==> config.mk <==
export PLATFORM = ihp-sg13g2
export DESIGN_NAME = prio_sel_buf
export DESIGN_NICKNAME = d
export VERILOG_FILES = /design/src/rtl/prio_sel_pkg.sv /design/src/rtl/prio_sel_arb.sv /design/src/rtl/prio_sel_buf.sv
export SDC_FILE = /design/constraint.sdc
export NUM_CORES = 1
export LEC_CHECK = 0
export BUFFER_PORTS_ARGS = -buffer_cell sg13g2_buf_2
export CAP_MARGIN = 20
export CORE_UTILIZATION = 40
export DETAILED_ROUTE_END_ITERATION = 10
export PLACE_DENSITY = 0.73
export SYNTH_ARGS = -nofsm -noshare
export SYNTH_HDL_FRONTEND = slang
export SYNTH_SLANG_ARGS = --single-unit
==> constraint.sdc <==
create_clock -name clk -period 1.2 [get_ports clk]
set_input_delay 0 -clock clk [delete_from_list [all_inputs] [get_ports clk]]
set_output_delay 0 -clock clk [all_outputs]
set_load 0.05 [all_outputs]
==> src/rtl/prio_sel_pkg.sv <==
// Shared types and helpers for the buffered priority selector.
package prio_sel_pkg;

  typedef enum logic [1:0] {
    EMPTY = 2'd0,
    ONE   = 2'd1,
    TWO   = 2'd2
  } buf_state_t;

  localparam int CODE_NONE = 0;

  function automatic int code_w(input int nch);
    return $clog2(nch + 1);
  endfunction

endpackage

==> src/rtl/prio_sel_arb.sv <==
// Combinational one-hot arbiter: lowest valid channel at or after start wins,
// wrapping modulo NCH. With start tied to 0 this is fixed priority.
module prio_sel_arb #(
  parameter int NCH = 3,
  parameter int PW  = 2
) (
  input  logic [NCH-1:0] req,
  input  logic           en,
  input  logic [PW-1:0]  start,
  output logic [NCH-1:0] gnt
);

  logic [2*NCH-1:0] req_dbl;
  logic [NCH-1:0]   rot_req;
  logic [NCH-1:0]   rot_gnt;
  logic [2*NCH-1:0] gnt_dbl;

  // Rotate so that channel 'start' sits at bit 0, pick lowest, rotate back.
  assign req_dbl = {req, req} >> start;
  assign rot_req = req_dbl[NCH-1:0];

  always_comb begin
    rot_gnt = '0;
    for (int i = NCH - 1; i >= 0; i--) begin
      if (rot_req[i]) begin
        rot_gnt    = '0;
        rot_gnt[i] = 1'b1;
      end
    end
  end

  assign gnt_dbl = {{NCH{1'b0}}, rot_gnt} << start;
  assign gnt     = en ? (gnt_dbl[NCH-1:0] | gnt_dbl[2*NCH-1:NCH]) : '0;

endmodule

==> src/rtl/prio_sel_buf.sv <==
// Priority selector feeding a 2-entry valid/ready output buffer.
// Define PRIO_SEL_BUF_RR_EN for round-robin arbitration; default is fixed priority.
module prio_sel_buf
  import prio_sel_pkg::*;
#(
  parameter int NCH   = 3,
  parameter int WIDTH = 8,
  parameter int CW    = code_w(NCH)
) (
  input  logic                 clk,
  input  logic                 rst_n,
  input  logic [NCH-1:0]       req_vld,
  input  logic [NCH*WIDTH-1:0] req_data,
  output logic [NCH-1:0]       req_rdy,
  output logic                 out_vld,
  input  logic                 out_rdy,
  output logic [WIDTH-1:0]     out_data,
  output logic [CW-1:0]        out_code
);

  localparam int PW = (NCH > 1) ? $clog2(NCH) : 1;

  buf_state_t       state, state_nxt;
  logic [NCH-1:0]   gnt;
  logic             arb_en;
  logic             push;
  logic             pop;
  logic [PW-1:0]    ptr;
  logic [WIDTH-1:0] new_data, head_data, tail_data;
  logic [CW-1:0]    new_code, head_code, tail_code;

  prio_sel_arb #(
    .NCH (NCH),
    .PW  (PW)
  ) u_arb (
    .req   (req_vld),
    .en    (arb_en),
    .start (ptr),
    .gnt   (gnt)
  );

  assign req_rdy = gnt;
  assign push    = |gnt;
  assign pop     = out_vld & out_rdy;

  always_comb begin
    new_data = '0;
    new_code = '0;
    for (int k = 0; k < NCH; k++) begin
      if (gnt[k]) begin
        new_data = req_data[k*WIDTH +: WIDTH];
        new_code = CW'(k + 1);
      end
    end
  end

`ifdef PRIO_SEL_BUF_RR_EN
  logic [PW-1:0] gidx;

  always_comb begin
    gidx = '0;
    for (int k = 0; k < NCH; k++) begin
      if (gnt[k]) gidx = PW'(k);
    end
  end

  always_ff @(posedge clk or negedge rst_n) begin
    if (!rst_n) begin
      ptr <= '0;
    end else if (push) begin
      ptr <= (gidx == PW'(NCH - 1)) ? '0 : gidx + 1'b1;
    end
  end
`else
  assign ptr = '0;
`endif

  always_ff @(posedge clk or negedge rst_n) begin
    if (!rst_n) state <= EMPTY;
    else        state <= state_nxt;
  end

  always_comb begin
    state_nxt = state;
    unique case (state)
      EMPTY: if (push) state_nxt = ONE;
      ONE: begin
        if (push && !pop)      state_nxt = TWO;
        else if (!push && pop) state_nxt = EMPTY;
      end
      TWO:   if (pop) state_nxt = ONE;
      default: state_nxt = EMPTY;
    endcase
  end

  // Grant is held off during reset and whenever both entries are occupied.
  always_comb begin
    arb_en  = rst_n && (state != TWO);
    out_vld = (state != EMPTY);
  end

  // Entry storage: contents are only meaningful while the FSM says so.
  always_ff @(posedge clk) begin
    unique case (state)
      EMPTY: begin
        if (push) begin
          head_data <= new_data;
          head_code <= new_code;
        end
      end
      ONE: begin
        if (push && pop) begin
          head_data <= new_data;
          head_code <= new_code;
        end else if (push) begin
          tail_data <= new_data;
          tail_code <= new_code;
        end
      end
      TWO: begin
        if (pop) begin
          head_data <= tail_data;
          head_code <= tail_code;
        end
      end
      default: ;
    endcase
  end

  assign out_data = out_vld ? head_data : '0;
  assign out_code = out_vld ? head_code : CW'(CODE_NONE);

endmodule

==> ihp-sg13g2_excerpts/config.mk <==
# Some lines of ihp-sg13g2/config.mk
# A value set with ?= is a default, which the design's own settings replace.
export DONT_USE_CELLS += \
sg13g2_lgcp_1 \
sg13g2_sighold \
sg13g2_slgcp_1 \
sg13g2_dfrbp_2
export CORE_MARGIN ?= 17.5
export PLACE_DENSITY ?= 0.65
export MIN_ROUTING_LAYER    ?= Metal2
export MAX_ROUTING_LAYER    ?= Metal5
==> ihp-sg13g2_excerpts/tech.lef <==
# Some lines of ihp-sg13g2/lef/sg13g2_tech.lef
LAYER Metal2
  TYPE ROUTING ;
  DIRECTION VERTICAL ;
  PITCH 0.48 ;
  WIDTH 0.20 ;
END Metal2
LAYER Metal3
  TYPE ROUTING ;
  DIRECTION HORIZONTAL ;
  PITCH 0.42 ;
  WIDTH 0.20 ;
END Metal3
LAYER Metal4
  TYPE ROUTING ;
  DIRECTION VERTICAL ;
  PITCH 0.48 ;
  WIDTH 0.20 ;
END Metal4
LAYER Metal5
  TYPE ROUTING ;
  DIRECTION HORIZONTAL ;
  PITCH 0.42 ;
  WIDTH 0.20 ;
END Metal5
# Some lines of ihp-sg13g2/lef/sg13g2_stdcell.lef
SITE CoreSite
  CLASS CORE ;
  SIZE 0.48 BY 3.78 ;
END CoreSite
==> ihp-sg13g2_excerpts/setRC.tcl <==
# Some lines of ihp-sg13g2/setRC.tcl
# Resistance in kohm and capacitance in pF, per um of wire. Final timing uses extracted values instead.
set_layer_rc -layer Metal2 -resistance 2.53519E-03 -capacitance 1.69121E-04
set_layer_rc -layer Metal3 -resistance 1.54329E-03 -capacitance 1.82832E-04
set_layer_rc -layer Metal4 -resistance 6.31424E-04 -capacitance 1.66454E-04
set_layer_rc -layer Metal5 -resistance 6.84051E-04 -capacitance 8.57431E-05
set_wire_rc -signal -resistance 2.07259E-03 -capacitance 1.73072E-04
set_wire_rc -clock -resistance 2.48603E-03 -capacitance 1.44812E-04
==> ihp-sg13g2_excerpts/cells.lib <==
/* Parts of the Liberty data used for synthesis and timing (excerpt, values as in the source).
   Cells: for some kinds of gate, the type with the most instances after synthesis of the first run.
   It also covers part of the worst setup path after layout of the first run. Delay tables are given
   for some arcs of that path, cut to the rows and columns near its slews and loads. Of an arc's
   conditions, only those that set its delay on the path are kept. Other cells, attributes and
   tables are omitted. */
/* ihp-sg13g2/lib/sg13g2_stdcell_typ_1p20V_25C.lib */
library (sg13g2_stdcell_typ_1p20V_25C) {
  delay_model : table_lookup;
  capacitive_load_unit (1,pf);
  leakage_power_unit : "1pW";
  time_unit : "1ns";
  voltage_unit : "1V";
  input_threshold_pct_fall : 50;
  input_threshold_pct_rise : 50;
  nom_temperature : 25;
  nom_voltage : 1.2;
  output_threshold_pct_fall : 50;
  output_threshold_pct_rise : 50;
  slew_lower_threshold_pct_fall : 20;
  slew_lower_threshold_pct_rise : 20;
  slew_upper_threshold_pct_fall : 80;
  slew_upper_threshold_pct_rise : 80;
  operating_conditions (sg13g2_stdcell_typ_1p20V_25C) {
    process : 1;
    temperature : 25;
    voltage : 1.2;
  }
  lu_table_template (TIMING_DELAY_7x7ds1) {
    variable_1 : input_net_transition;
    variable_2 : total_output_net_capacitance;
  }
  cell (sg13g2_a21oi_1) {
    area : 9.072;
    pin (Y) {
      direction : "output";
      function : "!((A1*A2)+B1)";
      timing () {
        related_pin : "B1";
        timing_sense : negative_unate;
        timing_type : combinational;
        when : "(A1 * !A2)";
        cell_rise (TIMING_DELAY_7x7ds1) {
          index_1 ("0.0186, 0.0966");
          index_2 ("0.001, 0.0234, 0.039");
          values ( \
            "0.0442518, 0.177882, 0.26846", \
            "0.0714742, 0.213119, 0.303945" \
          );
        }
      }
    }
    pin (A1) {
      direction : "input";
      capacitance : 0.00301392;
      rise_capacitance : 0.00298592;
      fall_capacitance : 0.00304192;
    }
    pin (A2) {
      direction : "input";
      capacitance : 0.00304949;
      rise_capacitance : 0.00309582;
      fall_capacitance : 0.00300316;
    }
    pin (B1) {
      direction : "input";
      capacitance : 0.00287829;
      rise_capacitance : 0.0029488;
      fall_capacitance : 0.00280779;
    }
  }
  cell (sg13g2_a22oi_1) {
    area : 10.8486;
    cell_leakage_power : 138.865;
    pin (Y) {
      direction : "output";
      function : "!((A1*A2)+(B1*B2))";
    }
    pin (A1) {
      direction : "input";
      capacitance : 0.00310361;
      rise_capacitance : 0.00308057;
      fall_capacitance : 0.00312665;
    }
    pin (A2) {
      direction : "input";
      capacitance : 0.00309569;
      rise_capacitance : 0.00314706;
      fall_capacitance : 0.00304433;
    }
    pin (B1) {
      direction : "input";
      capacitance : 0.00303787;
      rise_capacitance : 0.00317505;
      fall_capacitance : 0.0029007;
    }
    pin (B2) {
      direction : "input";
      capacitance : 0.00301539;
      rise_capacitance : 0.00307879;
      fall_capacitance : 0.002952;
    }
  }
  cell (sg13g2_buf_1) {
    area : 7.2576;
    pin (X) {
      direction : "output";
      function : "A";
      timing () {
        related_pin : "A";
        timing_sense : positive_unate;
        timing_type : combinational;
        cell_rise (TIMING_DELAY_7x7ds1) {
          index_1 ("0.174, 0.3294");
          index_2 ("0.0234, 0.039, 0.0648");
          values ( \
            "0.170779, 0.214343, 0.286279", \
            "0.202704, 0.246186, 0.317797" \
          );
        }
      }
    }
    pin (A) {
      direction : "input";
      capacitance : 0.00226339;
      rise_capacitance : 0.00229273;
      fall_capacitance : 0.00223405;
    }
  }
  cell (sg13g2_dfrbpq_1) {
    area : 48.9888;
    cell_leakage_power : 510.516;
    pin (Q) {
      direction : "output";
      function : "IQ";
    }
    pin (CLK) {
      direction : "input";
      capacitance : 0.00276968;
      rise_capacitance : 0.00296935;
      fall_capacitance : 0.00253673;
    }
    pin (D) {
      direction : "input";
      capacitance : 0.00141962;
      rise_capacitance : 0.00140953;
      fall_capacitance : 0.00142972;
    }
    pin (RESET_B) {
      direction : "input";
      capacitance : 0.00508666;
      rise_capacitance : 0.00509659;
      fall_capacitance : 0.00507838;
    }
    ff (IQ,IQN) {
      clear : "RESET_B'";
      clocked_on : "CLK";
      next_state : "D";
    }
  }
  cell (sg13g2_dlygate4sd3_1) {
    area : 16.3296;
    pin (X) {
      direction : "output";
      function : "A";
      timing () {
        related_pin : "A";
        timing_sense : positive_unate;
        timing_type : combinational;
        cell_fall (TIMING_DELAY_7x7ds1) {
          index_1 ("0.0186, 0.0966, 0.174");
          index_2 ("0.001, 0.0234");
          values ( \
            "0.35893, 0.437052", \
            "0.402075, 0.480173", \
            "0.438218, 0.516379" \
          );
        }
      }
    }
    pin (A) {
      direction : "input";
      capacitance : 0.00150175;
      rise_capacitance : 0.00148316;
      fall_capacitance : 0.00152035;
    }
  }
  cell (sg13g2_inv_1) {
    area : 5.4432;
    cell_leakage_power : 63.0032;
    pin (Y) {
      direction : "output";
      function : "!(A)";
    }
    pin (A) {
      direction : "input";
      capacitance : 0.00286745;
      rise_capacitance : 0.0029192;
      fall_capacitance : 0.00281571;
    }
  }
  cell (sg13g2_nand2b_1) {
    area : 9.072;
    pin (Y) {
      direction : "output";
      function : "!(!A_N*B)";
      timing () {
        related_pin : "A_N";
        timing_sense : positive_unate;
        timing_type : combinational;
        cell_fall (TIMING_DELAY_7x7ds1) {
          index_1 ("0.0186, 0.0966, 0.174");
          index_2 ("0.001, 0.0234, 0.039");
          values ( \
            "0.0626503, 0.158686, 0.222765", \
            "0.0948581, 0.191487, 0.25572", \
            "0.11484, 0.211766, 0.276001" \
          );
        }
      }
    }
    pin (A_N) {
      direction : "input";
      capacitance : 0.00224218;
      rise_capacitance : 0.0022721;
      fall_capacitance : 0.00221226;
    }
    pin (B) {
      direction : "input";
      capacitance : 0.00302537;
      rise_capacitance : 0.00314371;
      fall_capacitance : 0.00290704;
    }
  }
  cell (sg13g2_nor2_1) {
    area : 7.2576;
    cell_leakage_power : 82.9235;
    pin (Y) {
      direction : "output";
      function : "!(A+B)";
      timing () {
        related_pin : "B";
        timing_sense : negative_unate;
        timing_type : combinational;
        cell_fall (TIMING_DELAY_7x7ds1) {
          index_1 ("0.0186, 0.0966, 0.174, 0.3294");
          index_2 ("0.001, 0.0234");
          values ( \
            "0.0219387, 0.0737406", \
            "0.0431965, 0.119781", \
            "0.0545436, 0.154157", \
            "0.0688692, 0.205559" \
          );
        }
      }
    }
    pin (A) {
      direction : "input";
      capacitance : 0.00304068;
      rise_capacitance : 0.00301218;
      fall_capacitance : 0.00306918;
    }
    pin (B) {
      direction : "input";
      capacitance : 0.00291906;
      rise_capacitance : 0.00299277;
      fall_capacitance : 0.00284534;
    }
  }
  cell (sg13g2_nor4_2) {
    area : 21.7728;
    pin (Y) {
      direction : "output";
      function : "!(A+B+C+D)";
      timing () {
        related_pin : "C";
        timing_sense : negative_unate;
        timing_type : combinational;
        cell_rise (TIMING_DELAY_7x7ds1) {
          index_1 ("0.0966, 0.174");
          index_2 ("0.001, 0.0468, 0.078");
          values ( \
            "0.115165, 0.392629, 0.577629", \
            "0.13108, 0.416917, 0.602156" \
          );
        }
      }
    }
    pin (A) {
      direction : "input";
      capacitance : 0.00575888;
      rise_capacitance : 0.00569235;
      fall_capacitance : 0.0058254;
    }
    pin (B) {
      direction : "input";
      capacitance : 0.00571716;
      rise_capacitance : 0.00569981;
      fall_capacitance : 0.0057345;
    }
    pin (C) {
      direction : "input";
      capacitance : 0.00567206;
      rise_capacitance : 0.00570015;
      fall_capacitance : 0.00564397;
    }
    pin (D) {
      direction : "input";
      capacitance : 0.00553397;
      rise_capacitance : 0.00571868;
      fall_capacitance : 0.00534926;
    }
  }
  cell (sg13g2_o21ai_1) {
    area : 9.072;
    cell_leakage_power : 126.64;
    pin (Y) {
      direction : "output";
      function : "!((A1+A2)*B1)";
    }
    pin (A1) {
      direction : "input";
      capacitance : 0.00337155;
      rise_capacitance : 0.00346418;
      fall_capacitance : 0.00327892;
    }
    pin (A2) {
      direction : "input";
      capacitance : 0.0033406;
      rise_capacitance : 0.00352754;
      fall_capacitance : 0.00315366;
    }
    pin (B1) {
      direction : "input";
      capacitance : 0.00320963;
      rise_capacitance : 0.00329962;
      fall_capacitance : 0.00311964;
    }
  }
}
==> Use of the excerpt's cells after synthesis of the first run <==
{ "synth_cell_usage": {"columns": ["lib_cell", "n", "total_area_um2"], "rows": [
  ["a22oi_1", 24, 260.4],
  ["dfrbpq_1", 22, 1077.8],
  ["inv_1", 22, 119.8],
  ["nor2_1", 21, 152.4],
  ["a21oi_1", 13, 117.9],
  ["o21ai_1", 11, 99.8],
  ["buf_1", 6, 43.5],
  ["nand2b_1", 3, 27.2],
  ["nor4_2", 2, 43.5],
  ["other types (15)", 28, 299.4],
  ["total", 152, 2241.7]
]} }

==> Worst setup path after layout of the first run, arc by arc <==
Extracted parasitics: loads include the wires, and delays are computed at the effective capacitance, not at the whole load.
{ "layout_path_start": {"path_kind": "input-to-reg", "port_arrival_ns": 0.0000} }
{ "layout_arcs": {"columns": ["lib_cell", "arc", "edge_in_out", "input_wire_delay_ns", "input_slew_ns", "load_cap_pF", "cell_delay_ns", "t_out_ns"], "rows": [
  ["dlygate4sd3_1", "A -> X", "fall -> fall", 0.0000, 0.0000, 0.0032, 0.3564, 0.3564],
  ["buf_2", "A -> X", "fall -> fall", 0.0000, 0.0375, 0.0202, 0.0956, 0.4520],
  ["nand2b_1", "A_N -> Y", "fall -> fall", 0.0002, 0.0430, 0.0146, 0.1311, 0.5834],
  ["nor4_2", "C -> Y", "fall -> rise", 0.0001, 0.1023, 0.0226, 0.2476, 0.8311],
  ["buf_1", "A -> X", "rise -> rise", 0.0002, 0.2432, 0.0318, 0.2082, 1.0395],
  ["nor2_1", "B -> Y", "rise -> fall", 0.0001, 0.1362, 0.0050, 0.0647, 1.1042],
  ["a21oi_1", "B1 -> Y", "fall -> rise", 0.0000, 0.0430, 0.0036, 0.0684, 1.1726]
]} }
{ "layout_capture": {"t_arrival_ns": 1.1727, "required_ns": 1.2619, "path_slack_ns": 0.0892} }

==> results of run 1 <==
==> cell usage after synthesis <==
cell and n:
a22oi_1 24, dfrbpq_1 22, inv_1 22, nor2_1 21
a21oi_1 13, o21ai_1 11, nand2_1 8, buf_1 6
nand2b_1 3, nor3_1 3, a221oi_1 2, and3_1 2
mux2_1 2, nand3_1 2, nor4_2 2, and2_1 1
buf_2 1, buf_8 1, nand4_1 1, nor2b_1 1
nor2b_2 1, nor4_1 1, or3_1 1, tiehi 1
==> state kept, by name, summed over array words and instances (netlist names) <==
| signal | flops |
|---|---|
| head_data | 8 |
| head_code | 2 |
| tail_code | 2 |
| tail_data | 8 |
| state | 2 |
==> logic make-up (layout without fill, tap and decap cells) <==
family	after synthesis	after routing
AOI/OAI and AO/OA	50	50
buffers and inverters	30	86
DFF	22	22
muxes	2	2
other	1	20
and+or+nand+nor	47	47
==> cell type report <==
| cell class | count | share of cell area (%) |
|---|---|---|
| flip-flops and latches | 22 | 37.29 |
| clock inverters | 2 | 0.3766 |
| repair buffers | 57 | 17.39 |
| tie cells | 20 | 5.022 |
| multi-input cells | 99 | 33.27 |
| clock buffers | 5 | 2.511 |
| inverters | 22 | 4.143 |
==> layer usage <==
layer	wire length, um	up-vias	global-route usage [%]
Metal1	-	672	-
Metal2	2074	490	11.63
Metal3	2218	16	9.704
Metal4	52	0	0
Metal5	0	-	0
==> power groups by stage <==
| stage | sequential [mW] | combinational (mW) | clock (mW) |
|---|---|---|---|
| floorplan | 1.39 | 0.462 | 0 |
| global placement | 1.41 | 0.623 | 0 |
| detailed placement | 1.41 | 0.636 | 0 |
| CTS | 1.40 | 0.640 | 0.324 |
| global route | 1.41 | 0.707 | 0.355 |
| finish | 1.40 | 0.631 | 0.313 |
==> layout by cell type (no fill, tap or decap), drive strengths merged <==
master	count
nor3	3
nand3	2
a22oi	24
nand4	1
nor4	3
or3	1
dlygate4sd3	1
a221oi	2
nor2b	2
o21ai	11
dfrbpq	22
nand2	8
buf	61
nor2	21
nand2b	3
tiehi	20
and3	2
a21oi	13
and2	1
mux2	2
inv	24
==> worst paths after layout <==
path | to | slack (ns) | cells past startpoint
setup / recovery | tail_data[4] | 0.09 | 7
hold / removal | state[1] | 0.02 | 1
setup reg to reg | tail_data[4] | 0.11 | 5
hold reg to reg | head_code[1] | 0.30 | 2
max in group asynchronous | state[0] | 1.16 | 1
min in group clk | tail_data[3] | 0.08 | 3
==> worst reg2reg max path: stages (launching register included) <==
cell      delay, ns
dfrbpq_1       0.24
nand2b_1       0.13
nor4_2         0.25
buf_1          0.21
nor2_1         0.06
a21oi_1        0.07
==> what timing repair did <==
item                       in CTS  in global routing
setup buffers                   0                  0
setup endpoints to repair       0                  8
resized for setup               0                  1
hold buffers                    1                  0
hold endpoints to repair        1                  0
==> flow_summary.json, run 1 <==
{
  "status": "finished, final reports clean",
  "power_density_nw_per_um2": 809.5,
  "die_w_um": 109.9,
  "cpLargestDelayFamily": "buffers and inverters",
  "start_util_pct": 41.97,
  "cts_buffer_depth": 2,
  "crit_path_start": "out_rdy",
  "syn2layout_area_growth_pct": 28.88,
  "crit_slowest_cell": "dlygate4sd3_1",
  "worstMarginPinSlew_ns": 0.2432,
  "synth_comb_area_leader": "compound AO/OA/AOI/OAI gates",
  "critPathBufInv": 3,
  "dieArea_um2": 12070,
  "io_pins": 44,
  "setup_viol": 0,
  "netlist_area_um2": 2243,
  "drive_above_1_share_pct": 22.91,
  "drt_iter0_drc": 26,
  "ant_nets": 0,
  "yosys_warnings": 1,
  "antenna_found_initial": 0,
  "yosysTopAreaCellShare_pct": 48.08,
  "ys_ff_latch": 22,
  "viasPerCell": 5.189,
  "grt_max_degree": 9,
  "p_total_mw": 2.340,
  "maxSlewViolCount": 0,
  "slew_headroom_pct": 90.30,
  "synth_cell_types": 24,
  "route.detailed.drc": 0,
  "root_buffer": "buf_4",
  "clock.fmax_mhz": 900.3,
  "antenna_cells": 0,
  "stdcell_count": 227,
  "fin_skew_ns": 0.004137,
  "dr_total_vias": 1178,
  "crit_chain": "dlygate4sd3_1 > buf_2 > nand2b_1 > nor4_2 > buf_1 > nor2_1 > a21oi_1",
  "globalRoute.totalOverflow": 0,
  "n_tap_cell": 0,
  "totalWireLength_um": 4344,
  "grt_util_all_layers_pct": 5.286,
  "p_sw_mw": 0.6332,
  "synth_compound_area_share_pct": 22.62,
  "p_int_mw": 1.706,
  "synth_cells": 152,
  "seq_area_um2": 1078,
  "fin_crit_sh_pct": 92.56,
  "hold_violations": 0,
  "crit_type": "primary input to flop",
  "ys_seq_area_share_pct": 48.08,
  "worstPathMaxFanout": 8,
  "p_leak_nw": 165.4,
  "hp-class": "primary input to asynchronous set/reset pin",
  "multi_input_area_um2": 961.6,
  "grt_pass1_vias": 1278,
  "dp_slack_ns": 0.1266,
  "finish.utilization_pct": 54.09,
  "endpoint_kind": "flop",
  "cts_sinks": 22,
  "synth_xor_area_share_pct": 0,
  "timing.rr.start": "state[0]",
  "die_h_um": 109.9,
  "synth_top_area_cell": "dfrbpq_1",
  "slowest_delay_ns": 0.36,
  "cts_tree": "built",
  "yosys.area_share.simple_pct": 18.62,
  "fin_ws_ns": 0.08925,
  "muxShareOfSynthArea_pct": 1.619,
  "place_congestion": 0.5571,
  "swShare_pct": 27.06,
  "hpwl_um": 3708,
  "combPwrFrac_pct": 27.0,
  "fin_tns_setup_ns": 0,
  "p_seq_share_pct": 59.6,
  "drv_fanout": 0,
  "fillers": 324,
  "cts_buffers": 5,
  "required_ns": 1.26,
  "arrival_ns": 1.17,
  "h-tree-depth": 2,
  "vdd_ir_drop_max_mv": 14.40,
  "grt_pass1_wl_um": 7128,
  "insertion_delay_ns": 0.19,
  "final_cell_area_um2": 2890,
  "synthTopCellsByArea": "dfrbpq_1, a22oi_1, nor2_1, inv_1, a21oi_1",
  "routedWlPerCell_um": 19.14,
  "dpl-instance-area_um2": 2789,
  "synth.avg_cell_area_um2": 14.75,
  "port_buffers": 43,
  "dr.pass1.iters": 4,
  "start_kind": "primary input",
  "hold_ws_ns": 0.01787,
  "core.rowCount": 19,
  "rsz0062_at_grt": "false",
  "clkPwrFrac_pct": 13.4,
  "final_nets": 257,
  "maxCapViolations": 0,
  "clk_pin_slew_worst_paths_ns": 0.04,
  "place_inst": 219,
  "core_area_um2": 5343,
  "period_minus_slack_ns": 1.111
}
Note: power is estimated with default switching activity, not from simulation.
==> run 2, diff against run 1 <==
--- a/config.mk
+++ b/config.mk
@@ -7,9 +7,9 @@
 export LEC_CHECK = 0
 export BUFFER_PORTS_ARGS = -buffer_cell sg13g2_buf_2
 export CAP_MARGIN = 20
-export CORE_UTILIZATION = 40
+export CORE_UTILIZATION = 51
 export DETAILED_ROUTE_END_ITERATION = 10
-export PLACE_DENSITY = 0.73
+export PLACE_DENSITY = 0.88
 export SYNTH_ARGS = -nofsm -noshare
 export SYNTH_HDL_FRONTEND = slang
 export SYNTH_SLANG_ARGS = --single-unit
==> run 2 against run 1 <==
  * Critical path type is now flop to flop
  * Sequential cell count is the same
  * Design area barely moved
  * Global-route usage grew 1.2 points
  * Fmax down 1.0%
  * Core utilization grew 14 points
  * Final cell count is 0.88% higher
  * Sequential share of layout area about the same
  * Largest cell class unchanged
  * Power down 2.7%
  * Routed wire length rose by 6.1%
  * Sequential power about the same
  * Clock skew increased by 0.0084 ns
  * Register-to-register slack worse by 0.03 ns
==> flow_summary.json, run 2 (same netlist as run 1, synthesis figures left out) <==
{
  "status": "finished, final reports clean",
  "insertion_delay_ns": 0.20,
  "slew_headroom_pct": 90.78,
  "maxCapViolations": 0,
  "dieArea_um2": 10260,
  "largestRegisters": "head_data x8, tail_data x8",
  "ant_nets": 0,
  "rsz0062_at_grt": "false",
  "hold_violations": 0,
  "drive_above_1_share_pct": 23.14,
  "cts_sinks": 22,
  "clock.fmax_mhz": 891.3,
  "dr_total_vias": 1224,
  "crit_type": "flop to flop",
  "maxSlewViolCount": 0,
  "layout_common_cells": "buf_2, inv_1, a22oi_1",
  "ff2ff_setup_slack_ns": 0.08,
  "p_leak_nw": 94.05,
  "hp-class": "primary input to flop",
  "final_common_cell": "buf_2",
  "vdd_ir_drop_max_mv": 2.941,
  "finish.utilization_pct": 68.36,
  "min_path_cells": 3,
  "ff2ff_path_depth": 5,
  "routedWlPerCell_um": 20.12,
  "die_w_um": 101.3,
  "drt_iter0_drc": 90,
  "place_inst": 219,
  "viasPerCell": 5.345,
  "grt_util_all_layers_pct": 6.449,
  "final_nets": 259,
  "antenna_cells": 0,
  "stdcell_count": 229,
  "cts_tree": "built",
  "die_h_um": 101.3,
  "antenna_found_initial": 0,
  "io_pins": 44,
  "totalWireLength_um": 4607,
  "grt_pass1_wl_um": 7322,
  "critPathBufInv": 2,
  "cpLargestDelayFamily": "buffers and inverters",
  "power_density_nw_per_um2": 788.2,
  "min_to": "tail_data[4]",
  "p_seq_share_pct": 61.1,
  "grt_max_degree": 9,
  "root_buffer": "buf_2",
  "globalRoute.totalOverflow": 0,
  "slowest_delay_ns": 0.29,
  "h-tree-depth": 2,
  "p_total_mw": 2.277,
  "cts_resized": 0,
  "required_ns": 1.26,
  "endpoint_kind": "flop",
  "core.rowCount": 17,
  "fin_crit_sh_pct": 93.50,
  "setup_viol": 0,
  "grt_pass1_vias": 1221,
  "worstMarginPinSlew_ns": 0.2311,
  "cts_buffers": 5,
  "hpwl_um": 3781,
  "period_minus_slack_ns": 1.122,
  "place_congestion": 0.5572,
  "arrival_ns": 1.18,
  "hp-start": "req_data[20]",
  "hold_ws_ns": 0.06905,
  "clkPwrFrac_pct": 10.5,
  "core_area_um2": 4226,
  "timing.rr.start": "state[1]",
  "syn2layout_area_growth_pct": 28.80,
  "clk_pin_slew_worst_paths_ns": 0.07,
  "start_util_pct": 53.07,
  "drv_fanout": 0,
  "crit_slowest_cell": "dfrbpq_1",
  "combPwrFrac_pct": 28.4,
  "start_kind": "flop",
  "n_tap_cell": 0,
  "worstPathMaxFanout": 8,
  "route.detailed.drc": 0,
  "p_int_mw": 1.632,
  "port_buffers": 43,
  "dr.pass1.iters": 4,
  "crit_chain": "nor2b_2 > buf_1 > buf_1 > a22oi_1 > a22oi_1",
  "fin_skew_ns": 0.01249,
  "swShare_pct": 28.31,
  "p_sw_mw": 0.6447,
  "r2r-end": "head_data[3]",
  "cts_buffer_depth": 2
}
## run 2: cell count changes in the layout (fill, tap and decap cells not counted)
cell	delta
buf_2	+6
buf_4	-5
dlygate4sd3_1	+1
## run 2: repair_timing
item                                    4_1_cts  5_1_grt
endpoints found under the setup margin        0        6
hold buffers                                  1        1
setup buffers                                 0        1
endpoints found under the hold margin         1        2
## run 2: routing by layer
| layer | wire [um] | up-vias | track usage (%) |
|---|---|---|---|
| Metal1 | - | 679 | - |
| Metal2 | 2335 | 528 | 16.02 |
| Metal3 | 2149 | 17 | 10.51 |
| Metal4 | 121 | 0 | 0 |
| Metal5 | 0 | - | 0 |
## run 2: layout make-up
cell class	count	area, um2
Fill cell	238	1337
Sequential cell	22	1078
Multi-Input combinational cell	99	961.6
Timing Repair Buffer	59	528.0
Tie cell	20	145.2
Inverter	22	119.8
Clock buffer	5	45.36
Clock inverter	2	10.89
## run 2: power groups by stage
| stage | logic [mW] | registers (mW) | clock network, mW |
|---|---|---|---|
| global placement | 0.620 | 1.40 | 0 |
| global route | 0.712 | 1.41 | 0.272 |
| floorplan | 0.462 | 1.39 | 0 |
| finish | 0.646 | 1.39 | 0.240 |
| detailed placement | 0.640 | 1.41 | 0 |
| CTS | 0.646 | 1.39 | 0.243 |
## run 2: per-stage QoR
step                      instance area [um2]  setup WS, ns  TNS, ns
after floorplan                          2380       -0.1328   -1.934
after detailed placement                 2792        0.1278        0
after CTS                                2865       0.04925        0
after global routing                     2889      0.007996        0
after global placement                   2792        0.1662        0
final                                    2889       0.07801        0
## run 2: worst reg2reg max path: cells and delay by family (launching register included)
kind / cells / stage delay (ns)
AND/OR/NAND/NOR: 1 / 0.17
buffers and inverters: 2 / 0.32
AO/OA/AOI/OAI: 2 / 0.20
flip-flops: 1 / 0.29
## run 2: worst max path at each step
stage,startpoint,to,slack (ns),cells past startpoint
5_1_grt,state[1],head_data[0],0.008,5
6_report,state[1],head_data[3],0.08,5
3_3_place_gp,state[1],head_data[1],0.17,5
2_1_floorplan,state[1],head_data[4],-0.13,5
3_5_place_dp,state[0],tail_data[5],0.13,6
4_1_cts,out_rdy,tail_data[5],0.05,8
==> run 3, diff against run 2 <==
--- a/config.mk
+++ b/config.mk
@@ -10,6 +10,7 @@
 export CORE_UTILIZATION = 51
 export DETAILED_ROUTE_END_ITERATION = 10
 export PLACE_DENSITY = 0.88
+export RECOVER_POWER = 100
 export SYNTH_ARGS = -nofsm -noshare
 export SYNTH_HDL_FRONTEND = slang
 export SYNTH_SLANG_ARGS = --single-unit
==> run 3 against run 2 <==
  * Highest routed layer unchanged
  * Sequential power about the same
  * Sequential share of layout area grew 0.31 points
  * Fmax grew 1.6%
  * Core utilization is 0.56 points lower
  * Critical path type unchanged
==> flow_summary.json, run 3 (same netlist as run 1, synthesis figures left out) <==
{
  "status": "finished, final reports clean",
  "cts_tree": "built",
  "drt_iter0_drc": 61,
  "grt_util_all_layers_pct": 6.449,
  "slew_headroom_pct": 91.13,
  "ant_nets": 0,
  "port_buffers": 43,
  "root_buffer": "buf_2",
  "hpwl_um": 3781,
  "grt_max_degree": 9,
  "start_util_pct": 53.07,
  "drive_above_1_share_pct": 19.65,
  "viasPerCell": 5.271,
  "power_density_nw_per_um2": 791.8,
  "n_tap_cell": 0,
  "syn2layout_area_growth_pct": 27.75,
  "grt_pass1_vias": 1221,
  "dr_total_vias": 1207,
  "clk_pin_slew_worst_paths_ns": 0.07,
  "metal4WireLength_um": 112,
  "drv_fanout": 0,
  "grt_use_metal2_pct": 16.02,
  "fin_crit_sh_pct": 91.99,
  "fin_skew_ns": 0.01165,
  "required_ns": 1.26,
  "core.rowCount": 17,
  "use_metal4_pct": 0,
  "cts_buffer_depth": 2,
  "largestRegisters": "head_data x8, tail_data x8",
  "dieArea_um2": 10260,
  "worstPathMaxFanout": 8,
  "globalRoute.totalOverflow": 0,
  "p_leak_nw": 94.96,
  "dpl-instance-area_um2": 2792,
  "setup_viol": 0,
  "p_total_mw": 2.268,
  "final_common_cell": "buf_2",
  "wl_metal3_um": 2130,
  "io_pins": 44,
  "maxCapViolations": 0,
  "core_area_um2": 4226,
  "die_w_um": 101.3,
  "clock.fmax_mhz": 905.9,
  "vdd_ir_drop_max_mv": 3.287,
  "insertion_delay_ns": 0.20,
  "finish.utilization_pct": 67.80,
  "dr.pass1.iters": 4,
  "grt_pass1_wl_um": 7322,
  "final_cell_area_um2": 2865,
  "cts_sinks": 22,
  "crit_type": "flop to flop",
  "rsz0062_at_grt": "false",
  "layout_common_cells": "buf_2, inv_1, a22oi_1",
  "hp-class": "primary input to flop",
  "worstMarginPinSlew_ns": 0.2225,
  "antenna_cells": 0,
  "cts_buffers": 5,
  "arrival_ns": 1.17,
  "use_metal3_pct": 10.51,
  "die_h_um": 101.3,
  "gr-max-usage-layer": "Metal2",
  "totalWireLength_um": 4626,
  "hold_violations": 0,
  "place_congestion": 0.5572,
  "wl_metal2_um": 2383,
  "period_minus_slack_ns": 1.104,
  "final_nets": 259,
  "route.detailed.drc": 0,
  "routedWlPerCell_um": 20.20,
  "hold_ws_ns": 0.06902,
  "maxSlewViolCount": 0,
  "antenna_found_initial": 0,
  "endpoint_kind": "flop",
  "start_kind": "flop",
  "h-tree-depth": 2
}
[run 3: per-stage QoR]
step	std cells	worst slack (ns)	TNS, ns
after floorplan	171	-0.1328	-1.934
after global placement	219	0.1662	0
after detailed placement	219	0.1278	0
after CTS	227	0.04925	0
after global routing	229	0.01390	0
final	229	0.09612	0
[run 3: critical path: stages, from the launching register on]
cell and delay (ns):
dfrbpq_1 0.28, nor2b_2 0.17, buf_1 0.15, buf_1 0.18
a22oi_1 0.11, a22oi_1 0.09
[run 3: final timing paths]
check / start / endpoint / slack [ns] / cells after the start
setup reg to reg: state[1] / head_data[3] / 0.1 / 5
setup / recovery: state[1] / head_data[3] / 0.1 / 5
hold reg to reg: head_code[0] / head_code[0] / 0.30 / 2
hold / removal: req_data[20] / tail_data[4] / 0.07 / 3
max in group asynchronous: rst_n / state[0] / 0.75 / 2
min in group asynchronous: rst_n / state[1] / 0.43 / 2
[run 3: area by class of cell]
type | instances | area (um2)
multi-input combinational | 99 | 950.7
fill | 240 | 1361
timing repair buffer | 59 | 515.3
sequential | 22 | 1078
inverter | 22 | 119.8
tie | 20 | 145.2
clock buffer | 5 | 45.36
clock inverter | 2 | 10.89
[run 3: power breakdown]
| part | internal (mW) | switching, mW |
|---|---|---|
| Combinational | 0.217 | 0.421 |
| Sequential | 1.32 | 0.0713 |
| Clock | 0.0884 | 0.151 |
| Total | 1.63 | 0.643 |
[run 3: timing repair]
action,in CTS,in global routing
setup buffers,0,1
hold buffers,1,1
gates resized for setup,0,0
setup endpoints to repair,0,6
hold endpoints to repair,1,2
[run 3: per-layer routing]
layer | vias up | share of wire (%)
Metal5 | - | 0
Metal4 | 0 | 2.4
Metal3 | 15 | 46
Metal2 | 513 | 52
Metal1 | 679 | -
